[src/rtl/riscv_pkg.sv]
// Shared pipeline encodings: EX-stage PC condition codes and hazard controller FSM states.
package riscv_pkg;

   localparam logic [1:0] PC_COND_NONE = 2'b00;
   localparam logic [1:0] PC_COND_BR   = 2'b01;
   localparam logic [1:0] PC_COND_JAL  = 2'b10;
   localparam logic [1:0] PC_COND_JALR = 2'b11;

   typedef enum logic [1:0] {
      RUN      = 2'b00,
      MEM_WAIT = 2'b01,
      ERR      = 2'b10
   } hazard_state_e;

endpackage

[src/rtl/pipeline_hazard_ctrl_sat_counter.sv]
// Saturating up-counter: increments on inc and sticks at all-ones instead of wrapping.
module sat_counter #(
   parameter int W = 16
) (
   input  logic         clk,
   input  logic         rst_n,
   input  logic         inc,
   output logic [W-1:0] count
);

   // Count up while below all-ones
   always_ff @(posedge clk or negedge rst_n) begin
      if (!rst_n) begin
         count <= '0;
      end else if (inc && (count != {W{1'b1}})) begin
         count <= count + W'(1);
      end else begin
         count <= count;
      end
   end

endmodule

[src/rtl/pipeline_hazard_ctrl.sv]
// Pipeline hazard sequencer: RAM-wait freeze, branch/jump redirect flush and load-use stall,
// with a RAM wait-time watchdog (sticky bus_error) and saturating stall/flush counters.
module pipeline_hazard_ctrl
   import riscv_pkg::*;
#(
   parameter int MEM_TIMEOUT = 16,
   parameter int CNT_W       = 16
) (
   input  logic             clk,
   input  logic             rst_n,
   input  logic [4:0]       id_rs1_addr,
   input  logic [4:0]       id_rs2_addr,
   input  logic             id_uses_rs1,
   input  logic             id_uses_rs2,
   input  logic [4:0]       ex_rd_addr,
   input  logic             ex_is_load,
   input  logic [1:0]       ex_pc_condition,
   input  logic             ex_branch_taken,
   input  logic             mem_req,
   input  logic             mem_ready,
   output logic             pc_hold,
   output logic             if_id_hold,
   output logic             if_id_flush,
   output logic             id_ex_hold,
   output logic             id_ex_flush,
   output logic             ex_mem_hold,
   output logic             mem_wb_flush,
   output logic             pc_redirect,
   output logic             bus_error,
   output logic [CNT_W-1:0] stall_cnt,
   output logic [CNT_W-1:0] flush_cnt
);

   localparam int WAIT_W = $clog2(MEM_TIMEOUT) + 1;

   hazard_state_e     state_r;
   logic [WAIT_W-1:0] wait_cnt_r;
   logic              bus_error_r;
   logic              freeze_s;
   logic              redirect_s;
   logic              load_use_s;

   // Hazard detection; rst_n gating keeps every control output low while reset is asserted
   always_comb begin
      freeze_s   = rst_n & ((state_r == ERR) | (mem_req & ~mem_ready));
      redirect_s = rst_n & (ex_pc_condition[1] |
                            ((ex_pc_condition == PC_COND_BR) & ex_branch_taken));
      load_use_s = rst_n & ex_is_load & (ex_rd_addr != 5'd0) &
                   ((id_uses_rs1 & (id_rs1_addr == ex_rd_addr)) |
                    (id_uses_rs2 & (id_rs2_addr == ex_rd_addr)));
   end

   // Priority resolution: freeze defers everything, redirect discards the ID instruction
   always_comb begin
      pc_hold      = 1'b0;
      if_id_hold   = 1'b0;
      if_id_flush  = 1'b0;
      id_ex_hold   = 1'b0;
      id_ex_flush  = 1'b0;
      ex_mem_hold  = 1'b0;
      mem_wb_flush = 1'b0;
      pc_redirect  = 1'b0;
      if (freeze_s) begin
         pc_hold      = 1'b1;
         if_id_hold   = 1'b1;
         id_ex_hold   = 1'b1;
         ex_mem_hold  = 1'b1;
         mem_wb_flush = 1'b1;
      end else if (redirect_s) begin
         pc_redirect  = 1'b1;
         if_id_flush  = 1'b1;
         id_ex_flush  = 1'b1;
      end else if (load_use_s) begin
         pc_hold      = 1'b1;
         if_id_hold   = 1'b1;
         id_ex_flush  = 1'b1;
      end else begin
         pc_hold      = 1'b0;
      end
   end

   // RAM wait watchdog; ERR is terminal until reset
   always_ff @(posedge clk or negedge rst_n) begin
      if (!rst_n) begin
         state_r     <= RUN;
         wait_cnt_r  <= '0;
         bus_error_r <= 1'b0;
      end else begin
         case (state_r)
            RUN: begin
               if (mem_req && !mem_ready) begin
                  state_r    <= MEM_WAIT;
                  wait_cnt_r <= WAIT_W'(1);
               end else begin
                  wait_cnt_r <= '0;
               end
            end
            MEM_WAIT: begin
               if (mem_ready) begin
                  state_r    <= RUN;
                  wait_cnt_r <= '0;
               end else if (wait_cnt_r == WAIT_W'(MEM_TIMEOUT - 1)) begin
                  state_r     <= ERR;
                  bus_error_r <= 1'b1;
               end else begin
                  wait_cnt_r <= wait_cnt_r + WAIT_W'(1);
               end
            end
            ERR: begin
               bus_error_r <= 1'b1;
            end
            default: begin
               state_r     <= ERR;
               bus_error_r <= 1'b1;
            end
         endcase
      end
   end

   assign bus_error = bus_error_r;

   sat_counter #(.W(CNT_W)) u_stall_cnt (
      .clk   (clk),
      .rst_n (rst_n),
      .inc   (pc_hold),
      .count (stall_cnt)
   );

   sat_counter #(.W(CNT_W)) u_flush_cnt (
      .clk   (clk),
      .rst_n (rst_n),
      .inc   (pc_redirect),
      .count (flush_cnt)
   );

endmodule
[config.mk]
export PLATFORM = ihp-sg13g2
export DESIGN_NAME = pipeline_hazard_ctrl
export DESIGN_NICKNAME = d
export VERILOG_FILES = /design/src/rtl/riscv_pkg.sv /design/src/rtl/pipeline_hazard_ctrl_sat_counter.sv /design/src/rtl/pipeline_hazard_ctrl.sv
export SDC_FILE = /design/constraint.sdc
export NUM_CORES = 1
export LEC_CHECK = 0
export BUFFER_PORTS_ARGS = -buffer_cell sg13g2_buf_2
export CELL_PAD_IN_SITES_DETAIL_PLACEMENT = 1
export CELL_PAD_IN_SITES_GLOBAL_PLACEMENT = 1
export CORE_UTILIZATION = 41
export CTS_CLUSTER_SIZE = 5
export DETAILED_ROUTE_END_ITERATION = 12
export GPL_ROUTABILITY_DRIVEN = 0
export HOLD_SLACK_MARGIN = 0.06
export PLACE_DENSITY = 0.87
export SETUP_SLACK_MARGIN = 0.5
export SKIP_CTS_REPAIR_TIMING = 1
export SYNTH_ARGS = -nofsm -noshare
export SYNTH_HDL_FRONTEND = slang
export SYNTH_HIERARCHICAL = 1
export SYNTH_SLANG_ARGS = --single-unit
[constraint.sdc]
create_clock -name clk -period 1.9 [get_ports clk]
set_clock_uncertainty 0.15 [all_clocks]
set_input_delay 0.19 -clock clk [delete_from_list [all_inputs] [get_ports clk]]
set_output_delay 0.19 -clock clk [all_outputs]
set_load 0.02 [all_outputs]
==> results.sh, run 1 <==
export IMPL_status="completed"
export IMPL_required_ps=1860
export IMPL_wl_metal2_um=4560
export IMPL_finalMaxSlewViolations=0
export IMPL_rows=24
export IMPL_powerDensity_nw_per_um2=455
export IMPL_tightest_slew_ps=234
export IMPL_drtIter0Drc=86
export IMPL_cp_end_kind="flip-flop"
export IMPL_io_pins=66
export IMPL_rsz0062_at_grt="true"
export IMPL_fmax_ghz=0.631
export IMPL_cp_start_kind="flip-flop"
export IMPL_vias=1786
export IMPL_grt_pass1_vias=1800
export IMPL_numCtsBuffers=9
export IMPL_post_place_ws_ps=8.77
export IMPL_syn_num_nets=231
export IMPL_clock_sinks=40
export IMPL_layout_common_cells="buf_2 (64), dfrbpq_1 (39), buf_1 (29), nor2_1 (22), a21oi_1 (20)"
export IMPL_drive_gt1_share_pct=34.4
export IMPL_grtUsageTotal_pct=6.62
export IMPL_yosys_top_cells_area="dfrbpq_1 (54%), a21oi_1 (6.2%), xor2_1 (5.6%)"
export IMPL_clk_pin_slew_ps=40
export IMPL_slew_headroom_pct=90.7
export IMPL_yosysWarnings=5
export IMPL_antennaDiodeCount=0
export IMPL_final_common_cell="buf_2"
export IMPL_synthFlopType="dfrbpq_1"
export IMPL_drv_fanout=0
export IMPL_max_cap_viol_count=0
export IMPL_finalNetCount=328
export IMPL_synthCells=206
export IMPL_via_per_inst=5.80
export IMPL_dr_wl_metal4_um=111
export IMPL_die_area_sq_um=16700
export IMPL_yosysTopAreaCellShare_pct=53.9
export IMPL_ys_ff_latch=40
export IMPL_die_width_um=129
export IMPL_drt_wl_total_um=8300
export IMPL_cp_arrival_ps=1550
export IMPL_clkLatencyLatePin_ps=230
export IMPL_grt_max_degree=9
export IMPL_multi_input_area_sq_um=1660
export IMPL_wl_metal3_um=3620
export IMPL_vdd_drop_max_v=0.00313
export IMPL_routedWlPerCell_um=26.9
export IMPL_gr_total_overflow=0
export IMPL_synthToLayoutAreaGrowth_pct=29.4
export IMPL_drtAntennaViolNets=0
export IMPL_dp_cells=272
export IMPL_nWellTaps=0
export IMPL_post_route_min_period_ps=1580
export IMPL_criticalPathCategory="reg2reg"
export IMPL_finalCritPeriodShare_pct=83.4
export IMPL_finalHoldViolations=0
export IMPL_setup_slack_ps=315
export IMPL_clk_path_buf_depth=2
export IMPL_firstDrtPassIters=4
export IMPL_synthDistinctLibCells=28
export IMPL_ys_seq_area_share_pct=53.9
export IMPL_start_util_pct=42.8
export IMPL_syn_avg_cell_area_sq_um=17.7
export IMPL_p_leak_nw=231
export IMPL_regArea_sq_um=1960
export IMPL_die_h_um=129
export IMPL_hpwlAfterDp_um=6230
export IMPL_antenna_found_initial=0
export IMPL_cts_tree="done"
export IMPL_drc=0
export IMPL_yosys_area_top_type="dfrbpq_1"
export IMPL_synth_cell_area_sq_um=3640
export IMPL_path_max_fanout=6
export IMPL_fin_cells=308
export IMPL_cts_root_buf="buf_4"
export IMPL_grt_pass1_wl_um=12000
export IMPL_io_buffers=65
export IMPL_finalSetupViolations=0
export IMPL_n_fill_cell=586
export IMPL_htree_levels=3
export IMPL_holdCritPathClass="in2reg"
export IMPL_tns_ps=0
export IMPL_core_area_sq_um=8490
worst paths after layout:
kind	startpoint	end	slack, ps	cells past startpoint
setup / recovery	state_r[1]	u_flush_cnt/count[14]	320	8
hold / removal	mem_req	state_r[0]	70	4
setup reg to reg	state_r[1]	u_flush_cnt/count[14]	320	8
hold reg to reg	u_stall_cnt/count[6]	u_stall_cnt/count[6]	140	2
max in group asynchronous	rst_n	u_flush_cnt/count[13]	840	4
min in group asynchronous	rst_n	state_r[1]	220	2
synthesized netlist by cell type (3+ instances only):
cell type  count
a21oi_1       25
a22oi_1        3
and2_1        12
and3_1         4
and4_1         6
and4_2         4
buf_1          4
dfrbpq_1      40
inv_1          6
mux2_1         4
nand2_1        9
nand2b_1       5
nand3_1        3
nand4_1       11
nor2_1        27
nor2b_1        4
nor4_1         3
o21ai_1        7
or2_1          3
xor2_1        14
critical path, stage by stage, from the launching register on:
cell      delay (ps)
dfrbpq_2         210
nor2b_2           90
o21ai_1          180
nand2b_1         140
inv_2             70
and4_2           200
nand4_1          170
nor2_2           100
mux2_1           170
through the flow:
step / util (%) / hold WS (ps) / power [W] / cell area [sq um]
finish: 55.4 / 74.4 / 0.00214 / 4710
global route: 55.4 / 71.7 / 0.00224 / 4710
CTS: 51.9 / 18.9 / 0.00213 / 4410
detailed placement: 49.7 / 145 / 0.00172 / 4220
global placement: 49.7 / 130 / 0.00171 / 4220
floorplan: - / 126 / 0.00154 / 3640
cell type report:
cell class | count | area share [%]
sequential | 40 | 41.7
multi-input combinational | 154 | 35.3
timing repair buffer | 92 | 18.4
clock buffer | 16 | 3.85
inverter | 6 | 0.732
state kept, by name, indices dropped and copies added, names as in the netlist:
register	flops
u_flush_cnt/count	16
u_stall_cnt/count	16
wait_cnt_r	5
state_r	2
bus_error	1
per-layer routing:
layer   global-route usage [%]  share of wire (%)
Metal5                       0                  0
Metal4                       0                1.3
Metal2                    16.4                 55
Metal3                    10.7                 44
logic make-up (layout without fill, tap and decap cells):
logic type / after synthesis / after routing / synth area share, %
AND/OR/NAND/NOR: 96 / 96 / 25.3
flip-flops: 40 / 40 / 53.9
AO/OA/AOI/OAI: 38 / 38 / 9.97
XOR/XNOR: 16 / 16 / 6.38
buffers and inverters: 12 / 114 / 2.49
multiplexers: 4 / 4 / 2.00
power breakdown:
| group | switching [W] | internal, W |
|---|---|---|
| clock network | 0.000190 | 0.000215 |
| logic | 0.000199 | 0.000155 |
| registers | 0.0000917 | 0.00129 |
| total | 0.000480 | 0.00166 |
Power figures use the tool's default switching activity.
==> run 2: changes to the inputs <==
- CORE_UTILIZATION: 41 -> 37
- PLACE_DENSITY: 0.87 -> 0.83
- clock period: 1.9 -> 1.3 ns (I/O delays scaled with it)
==> run 2 against run 1 <==
  * The flow now finishes with violations (setup timing)
  * Combinational power up 140%
  * Total power increased by 64%
  * Die area grew 7.8%
  * Global-route usage hardly changed
  * Final cell count rose by 14%
==> results.sh, run 2 (synthesis results as in run 1) <==
export IMPL_io_pins=66
export IMPL_slowest_delay_ps=190
export IMPL_slew_headroom_pct=90.3
export IMPL_rows=25
export IMPL_vias=2041
export IMPL_critPathLaunch="state_r[1]"
export IMPL_grt_pass1_wl_um=13200
export IMPL_post_route_min_period_ps=1510
export IMPL_fin_cells=352
export IMPL_finalMaxSlewViolations=0
export IMPL_clk_path_buf_depth=2
export IMPL_pwr_share_comb_pct=24.0
export IMPL_cp_slowest_cell="dfrbpq_2"
export IMPL_p_int_w=0.00274
export IMPL_min_path_cells=4
export IMPL_clk_pin_slew_ps=40
export IMPL_crit_buf_inv=3
export IMPL_final_area_sq_um=5680
export IMPL_max_cap_viol_count=0
export IMPL_drtAntennaViolNets=0
export IMPL_crit_path_end="u_flush_cnt/count[5]"
export IMPL_finalNetCount=374
export IMPL_placed_cell_area_sq_um=4480
export IMPL_holdCritPathClass="in2reg"
export IMPL_p_leak_nw=246
export IMPL_finalHoldViolations=0
export IMPL_htree_levels=3
export IMPL_tightest_slew_ps=243
export IMPL_clock_sinks=40
export IMPL_drt_wl_total_um=10000
export IMPL_routedWlPerCell_um=28.5
export IMPL_p_sw_w=0.000786
export IMPL_grt_pass1_vias=1954
export IMPL_drv_fanout=0
export IMPL_firstDrtPassIters=4
export IMPL_grtUsageTotal_pct=6.66
export IMPL_swShare_pct=22.3
export IMPL_cp_top_family="simple AND/OR/NAND/NOR gates"
export IMPL_finalSetupViolations=28
export IMPL_synthToLayoutAreaGrowth_pct=56.2
export IMPL_layout_common_cells="buf_1 (59), buf_2 (45), dfrbpq_2 (35), buf_8 (34)"
export IMPL_die_h_um=134
export IMPL_post_place_ws_ps=-385
export IMPL_dp_cells=305
export IMPL_antennaDiodeCount=0
export IMPL_nWellTaps=0
export IMPL_vdd_drop_max_v=0.00404
export IMPL_clkLatencyLatePin_ps=230
export IMPL_rsz0062_at_grt="true"
export IMPL_r2r_start="state_r[1]"
export IMPL_io_buffers=65
export IMPL_pwr_share_clk_pct=17.1
export IMPL_final_common_cell="buf_1"
export IMPL_r2r_slack_ps=-210
export IMPL_drtIter0Drc=172
export IMPL_numCtsBuffers=9
export IMPL_cp_start_kind="flip-flop"
export IMPL_antenna_found_initial=0
export IMPL_crit_chain="nor2b_2, o21ai_1, nand2b_1, inv_2, and4_2, buf_1, buf_8, and3_2, and2_1, a21oi_1"
export IMPL_grt_max_degree=9
export IMPL_worstRegToRegCells=10
export IMPL_status="finished with violations"
export IMPL_drive_gt1_share_pct=43.5
export IMPL_setup_slack_ps=-208
export IMPL_hpwlAfterDp_um=6650
export IMPL_power_frac_seq_pct=59.0
export IMPL_start_util_pct=38.9
export IMPL_path_max_fanout=4
export IMPL_crit_cells=10
export IMPL_cp_arrival_ps=1470
export IMPL_required_ps=1260
export IMPL_cp_end_kind="flip-flop"
export IMPL_gr_total_overflow=0
export IMPL_via_per_inst=5.80
export IMPL_cts_root_buf="buf_4"
export IMPL_powerDensity_nw_per_um2=620
export IMPL_die_area_sq_um=18000
export IMPL_cts_tree="done"
export IMPL_violations="setup timing"
export IMPL_reg_top3="u_flush_cnt/count: 16 flops, u_stall_cnt/count: 16 flops, wait_cnt_r: 5 flops"
export IMPL_criticalPathCategory="reg2reg"
export IMPL_reg2reg_to="u_flush_cnt/count[5]"
export IMPL_core_area_sq_um=9340
export IMPL_fmax_ghz=0.663
export IMPL_drc=0
export IMPL_finalCritPeriodShare_pct=116
export IMPL_die_width_um=134
run 2: power by group through the flow:
stage,registers [W],clock network [W],logic [W]
CTS,0.00202,0.000600,0.000509
detailed placement,0.00203,0,0.000505
global route,0.00210,0.000680,0.000900
floorplan,0.00211,0,0.000152
finish,0.00208,0.000601,0.000845
global placement,0.00203,0,0.000491
run 2: routing by layer:
layer   part of all wire [%]  GRT usage [%]  vias to the layer above  routed length, um
Metal5                 0.070              0                        -                  7
Metal2                    57           17.1                      942               5670
Metal4                   2.7              0                        2                268
Metal3                    41           10.4                       56               4090
Metal1                     -              -                     1041                  -
run 2: metrics by stage:
step                power [W]  utilization [%]  TNS (ps)  hold WS (ps)
floorplan             0.00226                -     -6600          77.0
global route          0.00368             60.8     -6310          55.2
global placement      0.00252             47.9     -5450           128
detailed placement    0.00254             47.9     -6940           137
finish                0.00352             60.8     -3680          61.1
CTS                   0.00313             49.7     -3790          41.2
run 2: worst min-delay path by stage:
stage               slack (ps)                   end            startpoint
finish                      60            state_r[0]             mem_ready
global route                60            state_r[0]             mem_ready
CTS                         40            state_r[0]             mem_ready
detailed placement         140  u_flush_cnt/count[9]  u_flush_cnt/count[9]
global placement           130  u_flush_cnt/count[9]  u_flush_cnt/count[9]
floorplan                   80             bus_error                 rst_n
run 2: tightest hold or removal path: cells and delay by family:
kind	cells	cell delay (ps)
compound gates	1	30
simple gates	1	110
buf+inv	2	140
run 2: cell type report:
cell class	count	area (sq um)
multi-input combinational	154	1630
fill	600	3660
sequential	40	2020
inverter	6	36.3
timing repair buffer	138	1830
clock buffer	14	167
